`config.mk`:
```
export PLATFORM = asap7
export DESIGN_NAME = mult_scheduler
export DESIGN_NICKNAME = d
export VERILOG_FILES = /design/src/rtl/multiplier_pkg.sv /design/src/rtl/multiplier_16x16.sv /design/src/rtl/mult_scheduler.sv
export SDC_FILE = /design/constraint.sdc
export NUM_CORES = 2
export LEC_CHECK = 0
export BUFFER_PORTS_ARGS = -buffer_cell BUFx2_ASAP7_75t_R
export CAP_MARGIN = 20
export CELL_PAD_IN_SITES_DETAIL_PLACEMENT = 1
export CELL_PAD_IN_SITES_GLOBAL_PLACEMENT = 1
export CORE_MARGIN = 1
export CORE_UTILIZATION = 50
export CORNER = BC
export CTS_BUF_LIST = BUFx8_ASAP7_75t_R
export DETAILED_ROUTE_END_ITERATION = 8
export GPL_TIMING_DRIVEN = 1
export PLACE_DENSITY = 0.83
export SLEW_MARGIN = 0
export SYNTH_ARGS = -nofsm -noshare
export SYNTH_HDL_FRONTEND = slang
export SYNTH_HIERARCHICAL = 1
export SYNTH_MINIMUM_KEEP_SIZE = 0
export SYNTH_SLANG_ARGS = --single-unit
```
`constraint.sdc`:
```
# times in ps, capacitances in fF
create_clock -name clk_i -period 786 [get_ports clk_i]
set_input_delay 157.2 -clock clk_i [delete_from_list [all_inputs] [get_ports clk_i]]
set_output_delay 157.2 -clock clk_i [all_outputs]
set_load 0.5 [all_outputs]
```
`src/rtl/multiplier_pkg.sv`:
```
// Shared constants and types for the block multiplier and the multi-precision
// multiply scheduler (block width, default block count, scheduler FSM states).
package multiplier_pkg;

    localparam int BLOCK_LENGTH          = 16;
    localparam int MULT_SCHED_NUM_BLOCKS = 4;

    typedef enum logic [1:0] {
        IDLE,
        ISSUE,
        DRAIN,
        DONE
    } mult_sched_state_e;

endpackage

```
`src/rtl/multiplier_16x16.sv`:
```
// Single-cycle registered BLOCK_LENGTH x BLOCK_LENGTH unsigned multiplier.
// The product register is deliberately unreset; consumers gate it with a valid flag.
module multiplier_16x16
    import multiplier_pkg::*;
(
    input  logic                        clk_i,
    input  logic [BLOCK_LENGTH-1:0]     a_i,
    input  logic [BLOCK_LENGTH-1:0]     b_i,
    output logic [2*BLOCK_LENGTH-1:0]   p_o
);

    localparam int PW = 2 * BLOCK_LENGTH;

    always_ff @(posedge clk_i) begin
        p_o <= PW'(a_i) * PW'(b_i);
    end

endmodule

```
`src/rtl/mult_scheduler.sv`:
```
// Multi-precision multiply: time-multiplexes one registered block multiplier over
// all block pairs and accumulates shifted partial products. Define
// MULT_SCHED_LOW_HALF_EN to compute only the low half (a*b mod 2^(NUM_BLOCKS*BLOCK_LENGTH)).
module mult_scheduler
    import multiplier_pkg::*;
#(
    parameter int NUM_BLOCKS = MULT_SCHED_NUM_BLOCKS
) (
    input  logic                                clk_i,
    input  logic                                rst_i,
    input  logic                                start_i,
    input  logic [NUM_BLOCKS*BLOCK_LENGTH-1:0]  indata_a_i,
    input  logic [NUM_BLOCKS*BLOCK_LENGTH-1:0]  indata_b_i,
    output logic                                busy_o,
    output logic                                valid_o,
    output logic [2*NUM_BLOCKS*BLOCK_LENGTH-1:0] outdata_r_o
);

    localparam int OPW = NUM_BLOCKS * BLOCK_LENGTH;
    localparam int RW  = 2 * OPW;
    localparam int CW  = $clog2(NUM_BLOCKS);
    localparam int SW  = $clog2(2 * NUM_BLOCKS);

    mult_sched_state_e state_q, state_d;
    logic [OPW-1:0]    a_q, a_d, b_q, b_d;
    logic [CW-1:0]     i_q, i_d, j_q, j_d;
    logic [SW-1:0]     shift_q;
    logic              acc_en_q;
    logic [RW-1:0]     acc_q, acc_d;
    logic [RW-1:0]     out_q;
    logic              issue, acc_clr, j_last, pair_last;

    logic [BLOCK_LENGTH-1:0]   a_blk [NUM_BLOCKS];
    logic [BLOCK_LENGTH-1:0]   b_blk [NUM_BLOCKS];
    logic [2*BLOCK_LENGTH-1:0] prod;

    genvar gi;
    generate
        for (gi = 0; gi < NUM_BLOCKS; gi++) begin : g_blk
            assign a_blk[gi] = a_q[gi*BLOCK_LENGTH +: BLOCK_LENGTH];
            assign b_blk[gi] = b_q[gi*BLOCK_LENGTH +: BLOCK_LENGTH];
        end
    endgenerate

    multiplier_16x16 u_mult (
        .clk_i (clk_i),
        .a_i   (a_blk[i_q]),
        .b_i   (b_blk[j_q]),
        .p_o   (prod)
    );

    // j is the inner loop; in low-half mode row i stops once i+j reaches NUM_BLOCKS-1.
`ifdef MULT_SCHED_LOW_HALF_EN
    assign j_last = (int'(i_q) + int'(j_q)) == (NUM_BLOCKS - 1);
`else
    assign j_last = int'(j_q) == (NUM_BLOCKS - 1);
`endif
    assign pair_last = j_last && (int'(i_q) == (NUM_BLOCKS - 1));

    always_comb begin
        state_d = state_q;
        a_d     = a_q;
        b_d     = b_q;
        i_d     = i_q;
        j_d     = j_q;
        issue   = 1'b0;
        acc_clr = 1'b0;
        case (state_q)
            IDLE: begin
                if (start_i) begin
                    a_d     = indata_a_i;
                    b_d     = indata_b_i;
                    i_d     = '0;
                    j_d     = '0;
                    acc_clr = 1'b1;
                    state_d = ISSUE;
                end
            end
            ISSUE: begin
                issue = 1'b1;
                if (pair_last) begin
                    state_d = DRAIN;
                end else if (j_last) begin
                    i_d = i_q + CW'(1);
                    j_d = '0;
                end else begin
                    j_d = j_q + CW'(1);
                end
            end
            DRAIN:   state_d = DONE;
            DONE:    state_d = IDLE;
            default: state_d = IDLE;
        endcase
    end

    // acc_en_q/shift_q travel one cycle behind the issue, matching the multiplier register.
    always_comb begin
        acc_d = acc_q;
        if (acc_clr) begin
            acc_d = '0;
        end else if (acc_en_q) begin
            acc_d = acc_q + (RW'(prod) << (int'(shift_q) * BLOCK_LENGTH));
        end
    end

    always_ff @(posedge clk_i) begin
        if (rst_i) begin
            state_q  <= IDLE;
            a_q      <= '0;
            b_q      <= '0;
            i_q      <= '0;
            j_q      <= '0;
            shift_q  <= '0;
            acc_en_q <= 1'b0;
            acc_q    <= '0;
            out_q    <= '0;
        end else begin
            state_q  <= state_d;
            a_q      <= a_d;
            b_q      <= b_d;
            i_q      <= i_d;
            j_q      <= j_d;
            shift_q  <= SW'(i_q) + SW'(j_q);
            acc_en_q <= issue;
            acc_q    <= acc_d;
            // Result register loads the final sum as DRAIN retires, so it is valid in DONE.
            if (state_q == DRAIN) begin
`ifdef MULT_SCHED_LOW_HALF_EN
                out_q <= {{OPW{1'b0}}, acc_d[OPW-1:0]};
`else
                out_q <= acc_d;
`endif
            end
        end
    end

    assign busy_o      = (state_q != IDLE);
    assign valid_o     = (state_q == DONE);
    assign outdata_r_o = out_q;

endmodule

```
# Word level (Yosys, flattened, before mapping)
# Index checks and enable logic that the tools add are counted.
[classes] addsub=4 n_mul=1 magnitude_cmp=2 n_eq_ne=9 shift=1 n_mux=21 bitwise=2 n_reduce_logical=8
[ops] op="$mux 128" count=2
[ops] op="$add 128x128->128" count=1
[ops] op="$shl 32x7->128" count=1
[ops] op="$bmux 16 s2" count=2
[ops] op="$mux 16" count=4
[ops] op="$mul 16x16->32" count=1
[ops] op="$mux 2" count=7
[ops] op="$ne 2x2->1 const B" count=4
[ops] op="$pmux 2 s2" count=2
[ops] op="$pmux 2 s4" count=1
[ops] op="$eq 2x1->1 const B" count=3
[ops] op="$ge 3x3->1 const B" count=2
[ops] op="$not 2->3" count=2
[ops] op="$add 2x1->2 const B" count=2
[ops] op="$eq 2x2->1 const B" count=2
[ops] op="$reduce_and 2->1" count=2
[ops] op="$reduce_and 4->1" count=1
[ops] op="$reduce_bool 2->1" count=2
[ops] op="$add 2x2->3" count=1
[ops] op="$mux 1" count=3
[ops] op="$reduce_and 3->1" count=1
[ops] op="$logic_not 2->1" count=1
[ops] op="$logic_and 1x1->1" count=1
[word_totals] ff_bits=426 input_bits=131 output_inout_bits=130 wordCells=58

# Logic depth before layout (Yosys ltp)
[logic_depth] word_depth=5 mapped_depth=28 depth_no_buf=24

# Modules after synthesis
# Netlist, hierarchy kept.
[modules_own_cells] mod="mult_scheduler" instances=1 cells_each=4162 area_each_um2=484.362 seq_area_each_um2=114.890
[modules_own_cells] mod="multiplier_16x16" instances=1 cells_each=1235 area_each_um2=133.859 seq_area_each_um2=9.331

# Worst setup path after synthesis
# Ideal clock, no wire load.
[synth_timing] kind="register to register" start="reg i_q[1]" end="reg u_mult.p_o[28]" setup_time_ps=15.1 arrival_time_ps=686.7 t_required_ps=770.9 setup_slack_ps=84.2 stages_incl_launch_ff=28 n_path_buf=4 synth_period_minus_slack_ps=701.8 path_cell_list="DFFHQNx1 > BUFx2 > INVx1 > BUFx2 > OA211x2 > AO21x1 > BUFx3 > BUFx2 > AND2x2 > FAx1 > INVx1 > FAx1 > INVx1 > FAx1 > INVx1 > FAx1 > INVx1 > FAx1 > INVx1 > FAx1 > XOR2x2 > NAND2x1 > OR3x1 > OA211x2 > OA31x2 > OA211x2 > OA21x2 > XOR2x2"
[synth_via] elab_chain_cells=5
[synth_lines] element="start: declaration" line="mult_scheduler.sv:26" rtl="logic [CW-1:0] i_q, i_d, j_q, j_d;"
[synth_lines] element="start signal: assignment" line="mult_scheduler.sv:121" rtl="i_q <= i_d;"
[synth_lines] element="$not 2->3 (implied by the code)" line="mult_scheduler.sv:47" rtl=".a_i (a_blk[i_q]),"
[synth_lines] element="$bmux 16 s2" line="mult_scheduler.sv:47"
[synth_lines] element="$mux 16 (implied by the code) (2 in series)" line="mult_scheduler.sv:47"
[synth_lines] element="$mul 16x16->32" line="multiplier_16x16.sv:15" rtl="p_o <= PW'(a_i) * PW'(b_i);"
[synth_lines] element="end signal: assignment" line="multiplier_16x16.sv:15"
[synth_lines] element="end: declaration" line="multiplier_16x16.sv:9" rtl="output logic [2*BLOCK_LENGTH-1:0] p_o"
# No other way between the ends. The select of a mux whose other input is x is not followed.
# A chain may end at the register's enable or synchronous reset.

# Final worst setup path
[layout_timing] start="reg j_q[0]" end="reg u_mult.p_o[28]"
[layout_via] elab_chain_cells=5
[layout_lines] element="start: declaration" line="mult_scheduler.sv:26"
[layout_lines] element="start signal: assignment" line="mult_scheduler.sv:122" rtl="j_q <= j_d;"
[layout_lines] element="$not 2->3 (implied by the code)" line="mult_scheduler.sv:48" rtl=".b_i (b_blk[j_q]),"
[layout_lines] element="$bmux 16 s2" line="mult_scheduler.sv:48"
[layout_lines] element="$mux 16 (implied by the code) (2 in series)" line="mult_scheduler.sv:48"
[layout_lines] element="$mul 16x16->32" line="multiplier_16x16.sv:15"
# No other way between the ends. The select of a mux whose other input is x is not followed.

==> results.yml <==
status:
  outcome: "finished, violations left"
  failed_checks: "slew limit"
power:
  clkPwrFrac_pct: 23.4
  p_per_area_nw_per_um2: 4680
  intPower_mw: 1.85
  p_total_mw: 3.00
  pwr-share-comb_pct: 44.5
  leakage_nw: 473
  p_sw_mw: 1.15
  peakVddDrop_mv: 2.15
  swShare_pct: 38.4
  power_frac_seq_pct: 32.2
cells_and_area:
  fin_util_pct: 52.5
  diodes: 0
  syn2layout_area_growth_pct: 3.88
  drive_above_1_share_pct: 40.2
  layout.cells.non_filler: 5823
  final_area_um2: 642
  nets: 5785
floorplanning:
  num_rows: 129
  num_io_pins: 261
  die-area_um2: 1380
  core_area_um2: 1220
  initial_core_util_pct: 50.6
  die_h_um: 37.2
  fp.dieW_um: 37.2
timing:
  rsz0062_at_grt: "no"
  holdWs_ps: 35.4
  fin_ws_ps: 44.1
  max_slew_margin_pct: -9.68
  finalCritPeriodShare_pct: 94.4
  max_freq_mhz: 1350
  setup_violations: 0
  skew_ps: 7.77
  tightest_slew_ps: 351
  period_needed_ps: 742
  finalSetupTns_ps: 0
  final-hold-violation-count: 0
  slew_violations: 10
synth:
  synth_compound_area_share_pct: 24.6
  ys_types: 52
  synth_comb_area_leader: "simple AND/OR/NAND/NOR gates"
  synth_nets: 5717
  ys_ff_latch: 426
  synth_top_area_share_pct: 20.1
  syn_inst: 5397
  synth_ff_type: "DFFHQNx1"
  yosys-top-cells-count: "INVx1 (709), AND2x2 (518), DFFHQNx1 (426)"
  yosys.area.top_type: "DFFHQNx1"
  async_flop_share_pct: 0
  synthSimpleGateAreaFrac_pct: 29.7
  synth.most_common_cell: "INVx1"
  seq_area_frac_synth_pct: 20.1
  ys_warn_count: 33
  synth.area.top_cells: "DFFHQNx1 (20%), AND2x2 (7.3%), XNOR2x2 (6.3%), FAx1 (6.2%), OA21x2 (5.8%)"
  avgSynthCellArea_um2: 0.115
  synth-adder-area-share_pct: 7.68
  synth_area_um2: 618
  synth-xor-area-share_pct: 9.16
clock_tree:
  clock_sinks: 426
  cts_tree: "built"
  clock_latency_ps: 76
  cts_resized: 0
  ctsHoldBuffers: 0
  cts_setup_buffers: 0
  cts_max_level: 2
  clockBufferDepth: 3
  clk_pin_slew_ps: 13
  cts_buffers: 52
  cts-root-buf: "BUFx8"
setup_path:
  crit_slowest_cell: "FAx1"
  regToRegSetupSlack_ps: 44
  rr_endpoint: "u_mult/p_o[28]$_DFF_P_"
  crit_type: "register to register"
  regToRegStartpoint: "j_q[0]$_SDFFE_PP0P_"
  worst_path_largest_cell_delay_ps: 73
  startpoint_type: "register"
  worstPathRequired_ps: 853
  path_buf_inv: 7
  arrival_ps: 809
  crit_top_cell: "FAx1"
  cp-startpoint: "j_q[0]$_SDFFE_PP0P_"
  critPathCaptureType: "register"
  cp_max_fo: 22
  crit_family: "adder cells"
  reg2reg_depth: 25
place:
  gp_congestion: 0.685
  dp_slack_ps: 50.1
  placed_cell_area_um2: 629
  dp.cells: 5733
  hpwl_mm: 15.0
  io_buffers: 260
routing:
  dr_total_vias: 49500
  ant_nets: 0
  firstDrtPassIters: 6
  vias_per_cell: 8.50
  drc: 0
  post_drt_wl_per_cell_um: 3.20
  drt-initial-drc-count: 1304
  wl_mm: 18.6
global_routing:
  grt_first_pass_wirelength_mm: 27.0
  grt_pass1_vias: 45700
  grt_start_max_net_pins: 144
  grt-ovfl-total: 0
  grt_use_total_pct: 15.7
flow_run:
  cap_violations: 0
min_path:
  min_path_cells: 1
  worstHoldEndpoint: "outdata_r_o[68]$_SDFFE_PP0P_"
  min-delay-path-class: "register to register"
  min_from: "outdata_r_o[68]$_SDFFE_PP0P_"
-- metal layers --
layer  global-route usage (%)  routed length (um)  vias up
M3                       33.8                9490     3128
M2                       32.3                5970    27800
M5                       6.06                1140       16
M4                       3.43                1930      587
M1                          -                   -    17900
M6                      0.173                  28       13
M7                      0.446                  62        -
-- registers in the layout (all words and copies together) (netlist names) --
name / flops
acc_en_q: 1
i_q: 2
state_q: 2
shift_q: 3
b_q: 64
outdata_r_o: 128
u_mult/p_o: 32
j_q: 2
acc_q: 128
a_q: 64
-- cell usage in the layout, fill, tap and decap left out, types with 68 or more instances in the layout --
master,synthesis,layout
AND2x2,518,518
AND3x1,146,145
AND4x1,124,124
AO21x1,373,372
AOI21x1,71,71
BUFx2,262,260
DFFHQNx1,426,420
FAx1,189,189
INVx1,709,719
MAJx2,68,68
NAND2x1,288,287
NOR2x1,253,253
OA211x2,239,239
OA21x2,353,353
OAI21x1,110,110
OR2x2,219,219
OR3x1,216,215
OR4x1,158,158
XNOR2x2,244,244
XOR2x2,86,86
-- layout make-up --
cell class | instances | area, um2
clock buffers | 62 | 10.8
clock inverters | 27 | 2.25
fillers | 8967 | 580
inverters | 711 | 31.2
multi-input cells | 3963 | 440
flip-flops and latches | 426 | 124
well taps | 323 | 9.42
repair buffers | 311 | 24.1
-- power by group through the flow --
stage,logic (mW),clock network (mW),registers (mW)
final,1.34,0.702,0.966
after global routing,1.38,0.739,0.968
after CTS,1.33,0.708,0.966
after detailed placement,1.32,0,0.991
after global placement,1.31,0,0.991
after floorplan,1.16,0,0.980
-- worst max-delay path by stage --
stage,end,slack [ps],cells past startpoint
global placement,u_mult/p_o[28]$_DFF_P_,51,25
finish,u_mult/p_o[28]$_DFF_P_,44,25
CTS,u_mult/p_o[28]$_DFF_P_,55,25
detailed placement,u_mult/p_o[28]$_DFF_P_,50,25
floorplan,u_mult/p_o[28]$_DFF_P_,84,27
global route,u_mult/p_o[28]$_DFF_P_,22,25
-- cell families (layout without fill, tap and decap cells) --
logic type	after synthesis	count (layout)
and+or+nand+nor	2002	2002
DFF	426	426
AOI/OAI and AO/OA	1353	1353
adders and majority gates	257	257
buffers and inverters	1008	1111
xor gates and xnor gates	351	351
Note: power is estimated with default switching activity, not from simulation.
